This design was run with modified .lib files in place of the original ASAP7 PDK's. Gate delays, capacitances and power were changed (see the excerpt below), so these are not the results of the original ASAP7. The PDK's .lef, .gds and wire RC files are unchanged.

**src/rtl/board_reset_ctrl.sv**
```systemverilog
// Board reset sequencer: stretches POR, debounces the user button and accepts
// a software reset request, holding soc_reset and recording the last cause.
module board_reset_ctrl #(
    parameter int DEBOUNCE_CYCLES = 16,
    parameter int HOLD_CYCLES     = 1024,
    parameter int CNT_W           = 16
) (
    input  logic       clock,
    input  logic       reset,
    input  logic       key_n,
    input  logic       sw_req,
    output logic       soc_reset,
    output logic [1:0] cause,
    output logic [7:0] reset_count,
    output logic       key_level
);

    typedef enum logic [1:0] {
        ST_HOLD  = 2'd0,
        ST_RUN   = 2'd1,
        ST_PRESS = 2'd2
    } state_t;

    localparam logic [1:0] CAUSE_POR = 2'b00;
    localparam logic [1:0] CAUSE_KEY = 2'b01;
    localparam logic [1:0] CAUSE_SW  = 2'b10;

    localparam logic [CNT_W-1:0] DEB_LAST  = CNT_W'(DEBOUNCE_CYCLES - 1);
    localparam logic [CNT_W-1:0] HOLD_LAST = CNT_W'(HOLD_CYCLES - 1);
    localparam logic [CNT_W-1:0] CNT_ONE   = CNT_W'(1);

    logic             key_meta_q, key_meta_d;
    logic             key_sync_q, key_sync_d;
    logic             deb_q, deb_d;
    logic [CNT_W-1:0] dcnt_q, dcnt_d;

    state_t           state_q, state_d;
    logic [CNT_W-1:0] hcnt_q, hcnt_d;
    logic [1:0]       cause_q, cause_d;
    logic [7:0]       rcnt_q, rcnt_d;
    logic             soc_reset_q, soc_reset_d;
    logic             count_inc;

    // Two-flop synchronizer; idles at 1 so reset looks like a released button.
    always_comb begin
        key_meta_d = key_n;
        key_sync_d = key_meta_q;
    end

    always_comb begin
        deb_d  = deb_q;
        dcnt_d = dcnt_q;
        if (key_sync_q == deb_q) begin
            dcnt_d = '0;
        end else if (dcnt_q == DEB_LAST) begin
            deb_d  = key_sync_q;
            dcnt_d = '0;
        end else begin
            dcnt_d = dcnt_q + CNT_ONE;
        end
    end

    always_ff @(posedge clock or posedge reset) begin
        if (reset) begin
            key_meta_q <= 1'b1;
            key_sync_q <= 1'b1;
            deb_q      <= 1'b1;
            dcnt_q     <= '0;
        end else begin
            key_meta_q <= key_meta_d;
            key_sync_q <= key_sync_d;
            deb_q      <= deb_d;
            dcnt_q     <= dcnt_d;
        end
    end

    // A debounced press wins over a simultaneous software request.
    always_comb begin
        state_d   = state_q;
        hcnt_d    = hcnt_q;
        cause_d   = cause_q;
        rcnt_d    = rcnt_q;
        count_inc = 1'b0;

        case (state_q)
            ST_HOLD: begin
                if (hcnt_q == HOLD_LAST) begin
                    state_d = ST_RUN;
                    hcnt_d  = '0;
                end else begin
                    hcnt_d = hcnt_q + CNT_ONE;
                end
            end
            ST_RUN: begin
                if (!deb_q) begin
                    state_d   = ST_PRESS;
                    cause_d   = CAUSE_KEY;
                    count_inc = 1'b1;
                end else if (sw_req) begin
                    state_d   = ST_HOLD;
                    hcnt_d    = '0;
                    cause_d   = CAUSE_SW;
                    count_inc = 1'b1;
                end
            end
            ST_PRESS: begin
                if (deb_q) begin
                    state_d = ST_HOLD;
                    hcnt_d  = '0;
                end
            end
            default: begin
                state_d = ST_HOLD;
                hcnt_d  = '0;
            end
        endcase

        if (count_inc && (rcnt_q != 8'hFF)) begin
            rcnt_d = rcnt_q + 8'd1;
        end

        soc_reset_d = (state_d != ST_RUN);
    end

    always_ff @(posedge clock or posedge reset) begin
        if (reset) begin
            state_q     <= ST_HOLD;
            hcnt_q      <= '0;
            cause_q     <= CAUSE_POR;
            rcnt_q      <= 8'd0;
            soc_reset_q <= 1'b1;
        end else begin
            state_q     <= state_d;
            hcnt_q      <= hcnt_d;
            cause_q     <= cause_d;
            rcnt_q      <= rcnt_d;
            soc_reset_q <= soc_reset_d;
        end
    end

    assign soc_reset   = soc_reset_q;
    assign cause       = cause_q;
    assign reset_count = rcnt_q;
    assign key_level   = ~deb_q;

endmodule

```
**config.mk**
```make
export PLATFORM = asap7
export DESIGN_NAME = board_reset_ctrl
export DESIGN_NICKNAME = d
export VERILOG_FILES = /design/src/rtl/board_reset_ctrl.sv
export SDC_FILE = /design/constraint.sdc
export NUM_CORES = 1
export LEC_CHECK = 0
export ABC_AREA = 1
export BC_NLDM_LIB_FILES = /design/modified/asap7sc7p5t_AO_RVT_FF_nldm_211120.lib /design/modified/asap7sc7p5t_INVBUF_RVT_FF_nldm_220122.lib /design/modified/asap7sc7p5t_OA_RVT_FF_nldm_211120.lib /design/modified/asap7sc7p5t_SIMPLE_RVT_FF_nldm_211120.lib /design/modified/asap7sc7p5t_SEQ_RVT_FF_nldm_220123.lib
export BUFFER_PORTS_ARGS = -buffer_cell BUFx2_ASAP7_75t_R
export CORE_MARGIN = 1
export CORE_UTILIZATION = 30
export CORNER = BC
export CTS_BUF_LIST = BUFx4_ASAP7_75t_R BUFx8_ASAP7_75t_R BUFx16f_ASAP7_75t_R
export CTS_CLUSTER_SIZE = 20
export DETAILED_ROUTE_END_ITERATION = 7
export GPL_TIMING_DRIVEN = 1
export PLACE_DENSITY_LB_ADDON = 0.1
export RECOVER_POWER = 25
export SYNTH_ARGS = -nofsm -noshare
export SYNTH_HDL_FRONTEND = slang
export SYNTH_SLANG_ARGS = --single-unit
```
**constraint.sdc**
```tcl
# times in ps, capacitances in fF
create_clock -name clock -period 277 [get_ports clock]
set_input_delay 13.85 -clock clock [delete_from_list [all_inputs] [get_ports clock]]
set_output_delay 13.85 -clock clock [all_outputs]
set_load 2 [all_outputs]
```
**asap7_excerpts/config.mk**
```make
# From asap7/config.mk (excerpt)
# The design's config.mk overrides what is set with ?=.
export DONT_USE_CELLS          = *x1p*_ASAP7* *xp*_ASAP7*
export DONT_USE_CELLS          += SDF* ICG*
export IO_PLACER_H             ?= M4
export IO_PLACER_V             ?= M5
export MIN_ROUTING_LAYER       ?= M2
export MIN_CLK_ROUTING_LAYER   ?= M4
export MAX_ROUTING_LAYER       ?= M7
```
**asap7_excerpts/tech.lef**
```lef
# From asap7/lef/asap7_tech_1x_201209.lef (excerpt)
LAYER M1
  TYPE ROUTING ;
  DIRECTION VERTICAL ;
  PITCH 0.036 ;
  WIDTH 0.018 ;
END M1
LAYER M2
  TYPE ROUTING ;
  DIRECTION HORIZONTAL ;
  WIDTH 0.018 ;
  PITCH 0.045 0.036 ;
END M2
LAYER M3
  TYPE ROUTING ;
  DIRECTION VERTICAL ;
  PITCH 0.036 ;
  WIDTH 0.018 ;
END M3
LAYER M4
  TYPE ROUTING ;
  DIRECTION HORIZONTAL ;
  PITCH 0.048 ;
  WIDTH 0.024 ;
END M4
LAYER M5
  TYPE ROUTING ;
  DIRECTION VERTICAL ;
  PITCH 0.048 ;
  WIDTH 0.024 ;
END M5
LAYER M6
  TYPE ROUTING ;
  DIRECTION HORIZONTAL ;
  PITCH 0.064 ;
  WIDTH 0.032 ;
END M6
LAYER M7
  TYPE ROUTING ;
  DIRECTION VERTICAL ;
  PITCH 0.064 ;
  WIDTH 0.032 ;
  TYPE ROUTING ;
  DIRECTION VERTICAL ;
END M7
# From asap7/lef/asap7sc7p5t_28_R_1x_220121a.lef (excerpt)
SITE asap7sc7p5t
  CLASS CORE ;
  SIZE 0.054 BY 0.270 ;
END asap7sc7p5t
```
**asap7_excerpts/setRC.tcl**
```tcl
# From asap7/setRC.tcl (excerpt)
# kohm/um and fF/um, for estimates until the routed wires are extracted.
set_layer_rc -layer M2 -resistance 4.62311E-02 -capacitance 1.84542E-01
set_layer_rc -layer M3 -resistance 3.63251E-02 -capacitance 1.53955E-01
set_layer_rc -layer M4 -resistance 2.03083E-02 -capacitance 1.89434E-01
set_layer_rc -layer M5 -resistance 1.93005E-02 -capacitance 1.71593E-01
set_layer_rc -layer M6 -resistance 1.18619E-02 -capacitance 1.76146E-01
set_layer_rc -layer M7 -resistance 1.25311E-02 -capacitance 1.47030E-01
set_wire_rc -signal -resistance 3.23151E-02 -capacitance 1.73323E-01
set_wire_rc -clock -resistance 5.13971E-02 -capacitance 1.44549E-01
```
**asap7_excerpts/modified/cells.lib**
```liberty
/* modified .lib (not the original values) */
/* An excerpt, not the whole library; the values are the modified ones that the flow read. Cells:
   for some kinds of gate, the type with the most instances after synthesis (run 1). It also covers
   part of the worst setup path after layout (run 1). Delay tables are given for some arcs of that
   path, cut to the rows and columns near its slews and loads. Where several tables fit an arc's
   edges, the slowest sets its delay; tables that set no delay on this path are left out. Further
   tables are examples, with their first few index points only. Units and nominal conditions, the
   same in each file, are given once. Everything else is left out. */
/* /design/modified/asap7sc7p5t_AO_RVT_FF_nldm_211120.lib (modified) */
library (asap7sc7p5t_AO_RVT_FF_nldm_211120) {
  delay_model : table_lookup;
  capacitive_load_unit (1,ff);
  leakage_power_unit : "1pW";
  time_unit : "1ps";
  voltage_unit : "1V";
  nom_voltage : 0.77;
  lu_table_template (delay_template_7x7_x1) {
    variable_1 : input_net_transition;
    variable_2 : total_output_net_capacitance;
  }
  cell (AO21x1_ASAP7_75t_R) {
    area : 0.08748;
    leakage_power () {
      value : 47.5688;
    }
    pin (Y) {
      direction : output;
      function : "(A1 * A2) + (B)";
      timing () {
        related_pin : "A1";
        timing_sense : positive_unate;
        timing_type : combinational;
        cell_rise (delay_template_7x7_x1) {
          index_1 ("5, 10, 20");
          index_2 ("0.72, 1.44, 2.88");
          values ( \
            "11.198, 13.2638, 16.9639", \
            "11.9953, 14.0645, 17.7597", \
            "13.3155, 15.4225, 19.157" \
          );
        }
      }
    }
    pin (A1) {
      direction : input;
      capacitance : 0.539407;
    }
    pin (A2) {
      direction : input;
      capacitance : 0.551731;
    }
    pin (B) {
      direction : input;
      capacitance : 0.551983;
    }
  }
}
/* /design/modified/asap7sc7p5t_INVBUF_RVT_FF_nldm_220122.lib (modified) */
library (asap7sc7p5t_INVBUF_RVT_FF_nldm_211120) {
  lu_table_template (delay_template_7x7_x1) {
    variable_1 : input_net_transition;
    variable_2 : total_output_net_capacitance;
  }
  cell (BUFx6f_ASAP7_75t_R) {
    area : 0.1458;
    leakage_power () {
      value : 159.167;
    }
    pin (Y) {
      direction : output;
      function : "A";
      timing () {
        related_pin : "A";
        timing_sense : positive_unate;
        timing_type : combinational;
        cell_rise (delay_template_7x7_x1) {
          index_1 ("5, 10");
          index_2 ("2.88, 5.76");
          values ( \
            "12.8565, 14.81", \
            "14.6685, 16.6121" \
          );
        }
      }
    }
    pin (A) {
      direction : input;
      capacitance : 1.03986;
    }
  }
  cell (INVx1_ASAP7_75t_R) {
    area : 0.04374;
    leakage_power () {
      value : 15.0035;
    }
    pin (Y) {
      direction : output;
      function : "!A";
    }
    pin (A) {
      direction : input;
      capacitance : 0.629019;
    }
  }
  cell (INVx2_ASAP7_75t_R) {
    area : 0.05832;
    pin (Y) {
      direction : output;
      function : "!A";
      timing () {
        related_pin : "A";
        timing_sense : negative_unate;
        timing_type : combinational;
        cell_rise (delay_template_7x7_x1) {
          index_1 ("5, 10");
          index_2 ("1.44, 2.88, 5.76");
          values ( \
            "3.42381, 4.78458, 7.49252", \
            "4.39421, 5.97049, 8.63128" \
          );
        }
      }
    }
    pin (A) {
      direction : input;
      capacitance : 1.21481;
    }
  }
}
/* /design/modified/asap7sc7p5t_OA_RVT_FF_nldm_211120.lib (modified) */
library (asap7sc7p5t_OA_RVT_FF_nldm_211120) {
  lu_table_template (delay_template_7x7_x1) {
    variable_1 : input_net_transition;
    variable_2 : total_output_net_capacitance;
  }
  power_lut_template (power_template_7x7_x1) {
    variable_1 : input_transition_time;
    variable_2 : total_output_net_capacitance;
  }
  cell (OA21x2_ASAP7_75t_R) {
    area : 0.10206;
    pin (Y) {
      direction : output;
      function : "(A1 * B) + (A2 * B)";
      timing () {
        related_pin : "B";
        timing_sense : positive_unate;
        timing_type : combinational;
        when : "(A1 * !A2)";
        cell_rise (delay_template_7x7_x1) {
          index_1 ("20, 40");
          index_2 ("1.44, 2.88");
          values ( \
            "13.2521, 15.0341", \
            "15.1991, 17.0276" \
          );
        }
      }
    }
    pin (A1) {
      direction : input;
      capacitance : 0.445217;
    }
    pin (A2) {
      direction : input;
      capacitance : 0.466913;
    }
    pin (B) {
      direction : input;
      capacitance : 0.458151;
    }
  }
  cell (OAI21x1_ASAP7_75t_R) {
    area : 0.11664;
    leakage_power () {
      value : 69.5967;
    }
    pin (Y) {
      direction : output;
      function : "(!A1 * !A2) + (!B)";
      internal_power () {
        related_pin : "B";
        when : "(!A1 * A2)";
        rise_power (power_template_7x7_x1) {
          index_1 ("5, 10, 20");
          index_2 ("0.72, 1.44, 2.88");
          values ( \
            "0.304865, 0.31076, 0.318959", \
            "0.297803, 0.30136, 0.308876", \
            "0.297887, 0.300587, 0.303399" \
          );
        }
      }
    }
    pin (A1) {
      direction : input;
      capacitance : 0.892231;
    }
    pin (A2) {
      direction : input;
      capacitance : 0.776822;
    }
    pin (B) {
      direction : input;
      capacitance : 0.992801;
    }
  }
}
/* /design/modified/asap7sc7p5t_SIMPLE_RVT_FF_nldm_211120.lib (modified) */
library (asap7sc7p5t_SIMPLE_RVT_FF_nldm_250407) {
  lu_table_template (delay_template_7x7) {
    variable_1 : input_net_transition;
    variable_2 : total_output_net_capacitance;
  }
  power_lut_template (power_template_7x7) {
    variable_1 : input_transition_time;
    variable_2 : total_output_net_capacitance;
  }
  cell (AND3x1_ASAP7_75t_R) {
    area : 0.08748;
    cell_leakage_power : 38.0446;
    leakage_power () {
      value : 38.0446;
    }
    pin (Y) {
      direction : output;
      function : "(A * B * C)";
      timing () {
        related_pin : "A";
        timing_sense : positive_unate;
        timing_type : combinational;
        cell_rise (delay_template_7x7) {
          index_1 ("5, 10");
          index_2 ("0.72, 1.44");
          values ( \
            "16.3551, 19.0132", \
            "17.659, 20.3023" \
          );
        }
      }
    }
    pin (A) {
      direction : input;
      capacitance : 0.705588;
    }
    pin (B) {
      direction : input;
      capacitance : 0.661443;
    }
    pin (C) {
      direction : input;
      capacitance : 0.69705;
    }
  }
  cell (NAND2x1_ASAP7_75t_R) {
    area : 0.08748;
    cell_leakage_power : 29.9393;
    leakage_power () {
      value : 29.9393;
    }
    pin (Y) {
      direction : output;
      function : "(!A) + (!B)";
      internal_power () {
        related_pin : "B";
        rise_power (power_template_7x7) {
          index_1 ("5, 10");
          index_2 ("0.72, 1.44, 2.88");
          values ( \
            "0.178704, 0.195382, 0.210641", \
            "0.162989, 0.177458, 0.194288" \
          );
        }
      }
    }
    pin (A) {
      direction : input;
      capacitance : 0.917133;
    }
    pin (B) {
      direction : input;
      capacitance : 0.918467;
    }
  }
  cell (NAND2x2_ASAP7_75t_R) {
    area : 0.1458;
    pin (Y) {
      direction : output;
      function : "(!A) + (!B)";
      timing () {
        related_pin : "A";
        timing_sense : negative_unate;
        timing_type : combinational;
        cell_rise (delay_template_7x7) {
          index_1 ("10, 20, 40, 80");
          index_2 ("5.76, 11.52");
          values ( \
            "13.3283, 20.0481", \
            "16.3272, 23.068", \
            "21.6319, 29.1598", \
            "29.231, 39.0945" \
          );
        }
      }
    }
    pin (A) {
      direction : input;
      capacitance : 1.78423;
    }
    pin (B) {
      direction : input;
      capacitance : 1.8885;
    }
  }
  cell (NOR2x1_ASAP7_75t_R) {
    area : 0.08748;
    cell_leakage_power : 30.7348;
    leakage_power () {
      value : 30.7348;
    }
    pin (Y) {
      direction : output;
      function : "(!A * !B)";
      timing () {
        related_pin : "A";
        timing_sense : negative_unate;
        timing_type : combinational;
        cell_rise (delay_template_7x7) {
          index_1 ("5, 10, 20");
          index_2 ("0.72, 1.44, 2.88");
          values ( \
            "7.61952, 9.74092, 13.8901", \
            "8.98815, 11.1773, 15.3472", \
            "10.7514, 13.3614, 17.9949" \
          );
        }
      }
    }
    pin (A) {
      direction : input;
      capacitance : 1.11123;
    }
    pin (B) {
      direction : input;
      capacitance : 1.12627;
    }
  }
  cell (OR4x1_ASAP7_75t_R) {
    area : 0.10206;
    cell_leakage_power : 24.5844;
    leakage_power () {
      value : 24.5844;
    }
    pin (Y) {
      direction : output;
      function : "(A) + (B) + (C) + (D)";
      timing () {
        related_pin : "A";
        timing_sense : positive_unate;
        timing_type : combinational;
        cell_rise (delay_template_7x7) {
          index_1 ("5, 10");
          index_2 ("0.72, 1.44, 2.88");
          values ( \
            "9.86772, 11.9051, 15.7262", \
            "11.2776, 13.3175, 17.1497" \
          );
        }
      }
    }
    pin (A) {
      direction : input;
      capacitance : 0.525544;
    }
    pin (B) {
      direction : input;
      capacitance : 0.490916;
    }
    pin (C) {
      direction : input;
      capacitance : 0.489867;
    }
    pin (D) {
      direction : input;
      capacitance : 0.504354;
    }
  }
  cell (TIEHIx1_ASAP7_75t_R) {
    area : 0.04374;
    cell_leakage_power : 0.432423;
    leakage_power () {
      value : 0.432423;
    }
    pin (H) {
      direction : output;
      function : "1";
    }
  }
  cell (XOR2x2_ASAP7_75t_R) {
    area : 0.16038;
    cell_leakage_power : 83.5916;
    leakage_power () {
      value : 83.5916;
    }
    pin (Y) {
      direction : output;
      function : "(A * !B) + (!A * B)";
      timing () {
        related_pin : "A";
        timing_sense : non_unate;
        timing_type : combinational;
        cell_rise (delay_template_7x7) {
          index_1 ("5, 10, 20");
          index_2 ("1.44, 2.88");
          values ( \
            "19.0114, 21.1391", \
            "20.2191, 22.3502", \
            "22.3193, 24.4522" \
          );
        }
      }
    }
    pin (A) {
      direction : input;
      capacitance : 0.975909;
    }
    pin (B) {
      direction : input;
      capacitance : 1.06011;
    }
  }
}
/* /design/modified/asap7sc7p5t_SEQ_RVT_FF_nldm_220123.lib (modified) */
library (asap7sc7p5t_SEQ_RVT_FF_nldm_220123) {
  lu_table_template (delay_template_7x7) {
    variable_1 : input_net_transition;
    variable_2 : total_output_net_capacitance;
  }
  power_lut_template (passive_power_template_7x1) {
    variable_1 : input_transition_time;
  }
  cell (DFFASRHQNx1_ASAP7_75t_R) {
    area : 0.37908;
    leakage_power () {
      value : 133.47;
    }
    pin (QN) {
      direction : output;
      function : "IQN";
      timing () {
        related_pin : "CLK";
        timing_sense : non_unate;
        timing_type : rising_edge;
        cell_fall (delay_template_7x7) {
          index_1 ("10, 20, 40, 80");
          index_2 ("1.44, 2.88, 5.76");
          values ( \
            "43.2372, 49.7433, 59.6626", \
            "46.1171, 52.6321, 62.5519", \
            "50.3883, 56.8938, 66.8217", \
            "56.0618, 62.571, 72.4943" \
          );
        }
      }
    }
    pin (CLK) {
      direction : input;
      capacitance : 0.442774;
      internal_power () {
        when : "(!D * !RESETN * !SETN * !QN)";
        rise_power (passive_power_template_7x1) {
          index_1 ("5, 10");
          values ( \
            "0.284325, 0.280211" \
          );
        }
      }
    }
    pin (D) {
      direction : input;
      capacitance : 0.548618;
    }
    pin (RESETN) {
      direction : input;
      capacitance : 0.70656;
    }
    pin (SETN) {
      direction : input;
      capacitance : 1.02472;
    }
    ff (IQN,IQNN) {
      clear : "!SETN";
      clocked_on : "CLK";
      next_state : "!D";
      preset : "!RESETN";
    }
  }
}
```
Results with the modified .lib:
The excerpt's cells in the synthesized netlist (run 1) --
Cells by type:
- INVx1 | count 64, area of all instances 2.799 µm²
- DFFASRHQNx1 | count 48, area of all instances 18.196 µm²
- NAND2x1 | count 45, area of all instances 3.937 µm²
- OAI21x1 | count 32, area of all instances 3.732 µm²
- NOR2x1 | count 19, area of all instances 1.662 µm²
- XOR2x2 | count 14, area of all instances 2.245 µm²
- NAND2x2 | count 10, area of all instances 1.458 µm²
- AO21x1 | count 7, area of all instances 0.612 µm²
- INVx2 | count 6, area of all instances 0.350 µm²
- OR4x1 | count 4, area of all instances 0.408 µm²
- BUFx6f | count 3, area of all instances 0.437 µm²
- OA21x2 | count 2, area of all instances 0.204 µm²
- AND3x1 | count 2, area of all instances 0.175 µm²
- TIEHIx1 | count 1, area of all instances 0.044 µm²
- other types (21) | count 50, area of all instances 6.678 µm²
- total | count 307, area of all instances 42.938 µm²

Cell delays on the worst setup path of the routed design (run 1) --
With extracted wires. A load is pins plus wire; the timer also models wire resistance, so a delay can differ from the table's value at that load.
Start of the path: kind reg-to-reg, clock arrival at the launching flip-flop 49.2 ps
Arc by arc:
- DFFASRHQNx1 | timing arc CLK->QN, edge in and out rise->fall, wire delay to the input 0.0 ps, input transition 21.1 ps, fanout 5, load capacitance 4.89 fF, cell delay 59.7 ps, output arrival 108.8 ps
- NAND2x2 | timing arc A->Y, edge in and out fall->rise, wire delay to the input 0.2 ps, input transition 39.5 ps, fanout 9, load capacitance 11.07 fF, cell delay 28.0 ps, output arrival 137.0 ps
- NAND2x2 | timing arc B->Y, edge in and out rise->fall, wire delay to the input 0.5 ps, input transition 38.6 ps, fanout 2, load capacitance 2.01 fF, cell delay 8.9 ps, output arrival 146.5 ps
- OAI21x1 | timing arc A2->Y, edge in and out fall->rise, wire delay to the input 0.1 ps, input transition 12.0 ps, fanout 10, load capacitance 9.69 fF, cell delay 22.0 ps, output arrival 168.6 ps
- INVx4 | timing arc A->Y, edge in and out rise->fall, wire delay to the input 0.7 ps, input transition 45.3 ps, fanout 8, load capacitance 9.53 fF, cell delay 11.4 ps, output arrival 180.7 ps
- NAND2x2 | timing arc B->Y, edge in and out fall->rise, wire delay to the input 1.2 ps, input transition 17.5 ps, fanout 5, load capacitance 5.03 fF, cell delay 13.2 ps, output arrival 195.2 ps
- OA21x2 | timing arc B->Y, edge in and out rise->rise, wire delay to the input 0.1 ps, input transition 22.1 ps, fanout 1, load capacitance 0.99 fF, cell delay 12.9 ps, output arrival 208.2 ps
- NAND2x1 | timing arc B->Y, edge in and out rise->fall, wire delay to the input 0.1 ps, input transition 5.7 ps, fanout 1, load capacitance 1.24 fF, cell delay 5.5 ps, output arrival 213.8 ps
- INVx2 | timing arc A->Y, edge in and out fall->rise, wire delay to the input 0.0 ps, input transition 7.8 ps, fanout 1, load capacitance 0.58 fF, cell delay 3.1 ps, output arrival 217.0 ps
At the end point: arrival 217.0 ps, required time 313.5 ps, path slack 96.5 ps

Results with the modified .lib:
==> results.ini, run 1 <==
[yosys]
syn-instance-count = 307
synth_sequential_area_ratio_pct = 42.4
synth_seq_cells = 48
ys_top_cells_by_area = DFFASRHQNx1_ASAP7_75t_R 42%, NAND2x1_ASAP7_75t_R 9.2%, OAI21x1_ASAP7_75t_R 8.7%
synthesis.yosys.warnings = 1
synth.avg_cell_area_um2 = 0.140
netlist.top_cell.by_area = DFFASRHQNx1_ASAP7_75t_R
netlist-cell-type-count = 35
netlist.area_leader.share_pct = 42.4
synth.cell_area_um2 = 42.9

[cells_and_area]
layout.cells.most_common_list = 64 x INVx1_ASAP7_75t_R, 48 x DFFASRHQNx1_ASAP7_75t_R, 48 x TIEHIx1_ASAP7_75t_R
antenna_cells = 0
final.fill_count = 709
finalNetCount = 379
instances_no_fill = 463
layout-area-overhead-vs-synth_pct = 14.0
seqCellArea_um2 = 18.2
drive_gt1_share_pct = 21.1
final_common_cell = INVx1_ASAP7_75t_R
multi_input_area_um2 = 20.4

[power_and_ir_drop]
total_leakage_power_nw = 14.3
power.density_mw_per_mm2 = 9820
power_consumption_w = 0.000480
irDropWorstVdd_v = 0.00230

[placed_design]
post-dp-hpwl_um = 510
place_inst = 450
dp_slack_ps = 101
port_buffers = 15
finalWeightedCongestion = 0.501

[worst_setup_path]
worstSetupEndpointType = flop
critical_path_required_ps = 314
cp_slowest_cell = DFFASRHQNx1_ASAP7_75t_R
largest_fanout_on_the_critical_path = 10
r2r_slack_ps = 96
path_common_cell = NAND2x2_ASAP7_75t_R
cp_slowest_stage_delay_ps = 60
startpoint_type = flop
series_of_cell_instances_along_the_critical_path = NAND2x2, NAND2x2, OAI21x1, INVx4, NAND2x2, OA21x2, NAND2x1, INVx2
crit_arrival_ps = 217
path_class = reg -> reg

[global_routing]
grt_max_degree = 26
grt_pass1_wl_um = 1130
grt_pass1_vias = 2374
overflow = 0
grt_use_total_pct = 4.61

[timing]
rsz_0062_raised_after_global_routing = false
setup_viol = 0
clock_skew_after_layout_ps = 2.72
slew_headroom_pct = 65.0
hold_viol = 0
setup-tns-final_ps = 0
fin_crit_sh_pct = 65.2
shortest_clock_period_the_worst_path_allows_after_layout_ps = 181
setup_slack_ps = 96.5
slew_viol_final = 0
max_freq_mhz = 5540
worst_slew_pin_slew_ps = 112

[floorplanning]
placementRows = 44
start_util_pct = 30.3
die-area_um2 = 195
num_io_pins = 16
die_y_um = 14.0
fp.coreArea_um2 = 142
die_w_um = 14.0

[drt]
drt_wirelength_um = 669
m3RoutedLength_um = 328
wirelength_m2_um = 302
post-route-drc-count = 0
detail_route.wl_per_cell_um = 1.44
detailroute.wirelength.m4_um = 19
dr.first_iter.drc_count = 54
first_pass_iters = 2
drt-vias-per-instance = 5.34
antenna_violating_nets_post_route = 0
vias = 2471

[clocking]
clock_tree_buf_depth = 2
cts-buffers-inserted = 5
clk-insertion-delay-late_ps = 49
numClockSinks = 48
ctsResizeCount = 0
clk_root_buffer_cell = BUFx4_ASAP7_75t_R
clk_pin_slew_worst_paths_ps = 21
tritoncts_clock_tree = done
ctsHtreeMaxLevel = 2

[job]
maxCapViolCount = 0

[min_path]
hold_path_class = in -> reg

[outcome]
result_of_the_run = finished, final reports clean

## registers in the layout (all words and copies together), names as in the netlist
signal       count
hcnt_q          16
soc_reset        1
reset_count      8
dcnt_q          16
cause            2
key_meta_q       1
key_sync_q       1
state_q          2
deb_q            1
## critical path: cells and delay by family, from the launching register on
| family | cells | cell delay (ps) |
|---|---|---|
| buffers and inverters | 2 | 14 |
| AOI/OAI and AO/OA | 2 | 35 |
| DFF | 1 | 60 |
| and+or+nand+nor | 4 | 56 |
## cell families (layout without fill, tap and decap cells)
logic type      after synthesis  count (layout)  synth area share (%)
other cells                   1              48                 0.102
simple gates                102             102                  24.8
xor+xnor                     18              18                  6.79
compound gates               57              57                  15.9
buf+inv                      81             102                  10.0
flops                        48              48                  42.4
## layer usage
| metal | global-route usage (%) | part of all wire, % |
|---|---|---|
| M5 | 1.58 | 2.7 |
| M3 | 8.89 | 49 |
| M4 | 1.41 | 2.8 |
| M6 | 0 | 0 |
| M2 | 10.7 | 45 |
| M7 | 0 | 0 |
## final timing paths
kind / startpoint / endpoint / cells past startpoint
worst max-delay path: state_q[0] / hcnt_q[9] / 8
worst min-delay path: sw_req / state_q[0] / 5
worst max register to register: state_q[0] / hcnt_q[9] / 8
worst min register to register: key_meta_q / key_sync_q / 1
max in group asynchronous: reset / hcnt_q[12] / 5
min in group asynchronous: reset / reset_count[7] / 4
## power breakdown
part,switching [W],internal (W),total [W]
combinational,0.0000836,0.0000525,0.000136
sequential,0.0000358,0.000198,0.000234
clock,0.0000754,0.0000354,0.000111
## Yosys cell counts (all sizes together)
cell type and instances:
AO22 2, INV 72, XNOR2 2, XOR2 16
OAI21 32, AND2 1, OA31 1, OA221 1
TIEHI 1, AO32 2, NOR2 27, NAND3 7
AOI21 5, NOR3 1, OA21 2, OR3 2
OR5 1, AOI211 1, OR2 2, AO21 7
NAND2 55, OR4 4, DFFASRHQN 48, OAI22 4
AND3 2, BUF 9
## stage by stage
stage	hold slack (ps)	util [%]	area, um^2
final	1.15	34.5	48.9
after global routing	0.324	34.5	48.9
after CTS	0.219	34.5	48.9
after detailed placement	16.3	33.7	47.8
after global placement	16.2	33.7	47.8
after floorplan	3.58	-	45.0
## layout make-up
| class | instances | area share (%) |
|---|---|---|
| clock buffers | 6 | 1.25 |
| flip-flops and latches | 48 | 37.2 |
| repair buffers | 23 | 3.46 |
| clock inverters | 1 | 0.119 |
| tie cells | 48 | 4.29 |
| inverters | 72 | 6.76 |
| well taps | 88 | 5.24 |
| multi-input cells | 177 | 41.7 |
## what timing repair did
| item | 4_1_cts | 5_1_grt |
|---|---|---|
| hold buffers | 6 | 0 |
| setup buffers | 0 | 0 |
| endpoints found under the hold margin | 29 | 0 |
Power figures use the tool's default switching activity.
==> inputs of run 2 (changes only) <==
==> constraint.sdc (replaced) <==
# times in ps, capacitances in fF
create_clock -name clock -period 180 [get_ports clock]
set_input_delay 9 -clock clock [delete_from_list [all_inputs] [get_ports clock]]
set_output_delay 9 -clock clock [all_outputs]
set_load 2 [all_outputs]
Results with the modified .lib:
==> run 2 against run 1 <==
  * Count of clock-buffer cells in the layout stayed put
  * Die area stayed put
  * Sequential share of layout area is 0.94 points lower
  * Largest cell class unchanged
  * Design area is 2.6% higher
  * Critical endpoint is now reset_count[0]
  * Clock power is 63% higher
==> results.ini, run 2 (synthesis gave the netlist of run 1 again) <==
[outcome]
result_of_the_run = finished, final reports clean

[cells_and_area]
antenna_cells = 0
finalNetCount = 393
layout-area-overhead-vs-synth_pct = 16.9
drive_gt1_share_pct = 24.1
final_common_cell = INVx1_ASAP7_75t_R
instances_no_fill = 478
layout.cells.most_common_list = 64 x INVx1_ASAP7_75t_R, 48 x DFFASRHQNx1_ASAP7_75t_R, 48 x TIEHIx1_ASAP7_75t_R

[worst_setup_path]
series_of_cell_instances_along_the_critical_path = INVx1, NAND2x1, AO21x1, INVx1, OAI21x1, XOR2x2
reg2reg_from = state_q[0]
timing.critical_path.from = state_q[0]
cp_slowest_cell = DFFASRHQNx1_ASAP7_75t_R
path_class = reg -> reg
largest_fanout_on_the_critical_path = 7
startpoint_type = flop
worstSetupEndpointType = flop
cpLargestDelayFamily = flip-flops
cp.buffers_inverters = 2
path_common_cell = INVx1_ASAP7_75t_R
critical_path_required_ps = 218
crit_arrival_ps = 205
cp_slowest_stage_delay_ps = 60

[timing]
shortest_clock_period_the_worst_path_allows_after_layout_ps = 167
slew_viol_final = 0
rsz_0062_raised_after_global_routing = false
clock_skew_after_layout_ps = 2.70
worst_slew_pin_slew_ps = 102
max_freq_mhz = 5980
hold_viol = 0
setup-tns-final_ps = 0
fin_crit_sh_pct = 92.9
setup_viol = 0
slew_headroom_pct = 68.2

[clocking]
cts-buffers-inserted = 5
clock_tree_buf_depth = 2
ctsHtreeMaxLevel = 2
tritoncts_clock_tree = done
clk_root_buffer_cell = BUFx4_ASAP7_75t_R
numClockSinks = 48
clk_pin_slew_worst_paths_ps = 22
ctsResizeCount = 0
cts_setup_buffers = 0
clk-insertion-delay-late_ps = 50

[floorplanning]
die_w_um = 14.0
die-area_um2 = 195
fp.coreArea_um2 = 142
num_io_pins = 16
placementRows = 44
start_util_pct = 30.3
die_y_um = 14.0

[global_routing]
grt_pass1_vias = 2482
overflow = 0
grt_pass1_wl_um = 1150
grt_max_degree = 25
grt_use_total_pct = 4.66

[drt]
first_pass_iters = 3
wirelength_m2_um = 304
detailroute.wirelength.m4_um = 23
detail_route.wl_per_cell_um = 1.46
post-route-drc-count = 0
drt-vias-per-instance = 5.38
m3RoutedLength_um = 348
dr.first_iter.drc_count = 39
drt_wirelength_um = 696
antenna_violating_nets_post_route = 0
vias = 2570
top_layer = M5

[power_and_ir_drop]
share_clk_of_total_power_pct = 24.0
seq_power_share_pct = 47.0
internal-power_w = 0.000447
power.combinational.fraction_pct = 29.1
swShare_pct = 40.8
total_leakage_power_nw = 15.4
power.density_mw_per_mm2 = 15000
irDropWorstVdd_v = 0.00362
p_sw_w = 0.000308

[min_path]
hp-start = sw_req
hold_path_class = in -> reg

[placed_design]
place_inst = 462
post-dp-hpwl_um = 513
finalWeightedCongestion = 0.499
port_buffers = 15

[job]
maxCapViolCount = 0

run 2: cell types whose count changed in the layout (fill, tap and decap cells not counted):
cell               before  now
BUFx3_ASAP7_75t_R       1   13
BUFx2_ASAP7_75t_R      22   24
INVx3_ASAP7_75t_R       1    2
run 2: repair_timing:
| action | CTS | global route |
|---|---|---|
| setup endpoints to repair | 0 | 0 |
| endpoints found under the hold margin | 35 | 0 |
| hold buffers | 8 | 0 |
run 2: path summary, 6_finish.rpt:
path                             endpoint  slack (ps)  depth (start not counted)
max reg2reg                reset_count[0]          13                          6
min reg2reg                    key_sync_q          30                          1
max in group asynchronous      dcnt_q[14]         101                          5
min                             hcnt_q[5]           3                          7
max                        reset_count[0]          13                          6
min in group asynchronous      state_q[1]           6                          4
run 2: power by group through the flow:
| stage | logic [W] | registers, W | clock network (W) |
|---|---|---|---|
| 3_5_place_dp | 0.000217 | 0.000364 | 0 |
| 3_3_place_gp | 0.000218 | 0.000364 | 0 |
| 4_1_cts | 0.000221 | 0.000356 | 0.000192 |
| 5_1_grt | 0.000234 | 0.000360 | 0.000203 |
| 2_1_floorplan | 0.000198 | 0.000360 | 0 |
| 6_report | 0.000219 | 0.000355 | 0.000181 |
run 2: metal layers:
layer	track usage, %	vias up
M1	-	1046
M2	10.4	1461
M3	9.24	40
M4	1.39	23
M5	1.71	0
M6	0	0
M7	0	-
run 2: final cells by class:
cell class                      count  area, um^2
Clock inverter                      2       0.131
Fill cell                         755        91.6
Inverter                           72        3.31
Tie cell                           48        2.10
Tap cell                           88        2.57
Sequential cell                    48        18.2
Timing Repair Buffer               37        2.89
Multi-Input combinational cell    177        20.4
Clock buffer                        6       0.612
run 2: per-stage QoR:
stage                     worst slack, ps  instance area, um^2  util (%)  power (W)  hold slack (ps)
after floorplan                      16.9                 45.0         -   0.000559            -1.27
after global placement               17.3                 48.9      34.5   0.000582             11.4
after detailed placement             15.9                 48.9      34.5   0.000582             11.4
after CTS                            12.7                 50.3      35.5   0.000769             1.49
after global routing                 6.75                 50.2      35.4   0.000796             2.34
final                                12.8                 50.2      35.4   0.000755             3.42
run 2: worst register-to-register path, stage delays in order (launching register included):
cell                     delay [ps]
DFFASRHQNx1_ASAP7_75t_R          60
INVx1_ASAP7_75t_R                 9
NAND2x1_ASAP7_75t_R               8
AO21x1_ASAP7_75t_R               25
INVx1_ASAP7_75t_R                14
OAI21x1_ASAP7_75t_R              16
XOR2x2_ASAP7_75t_R               23
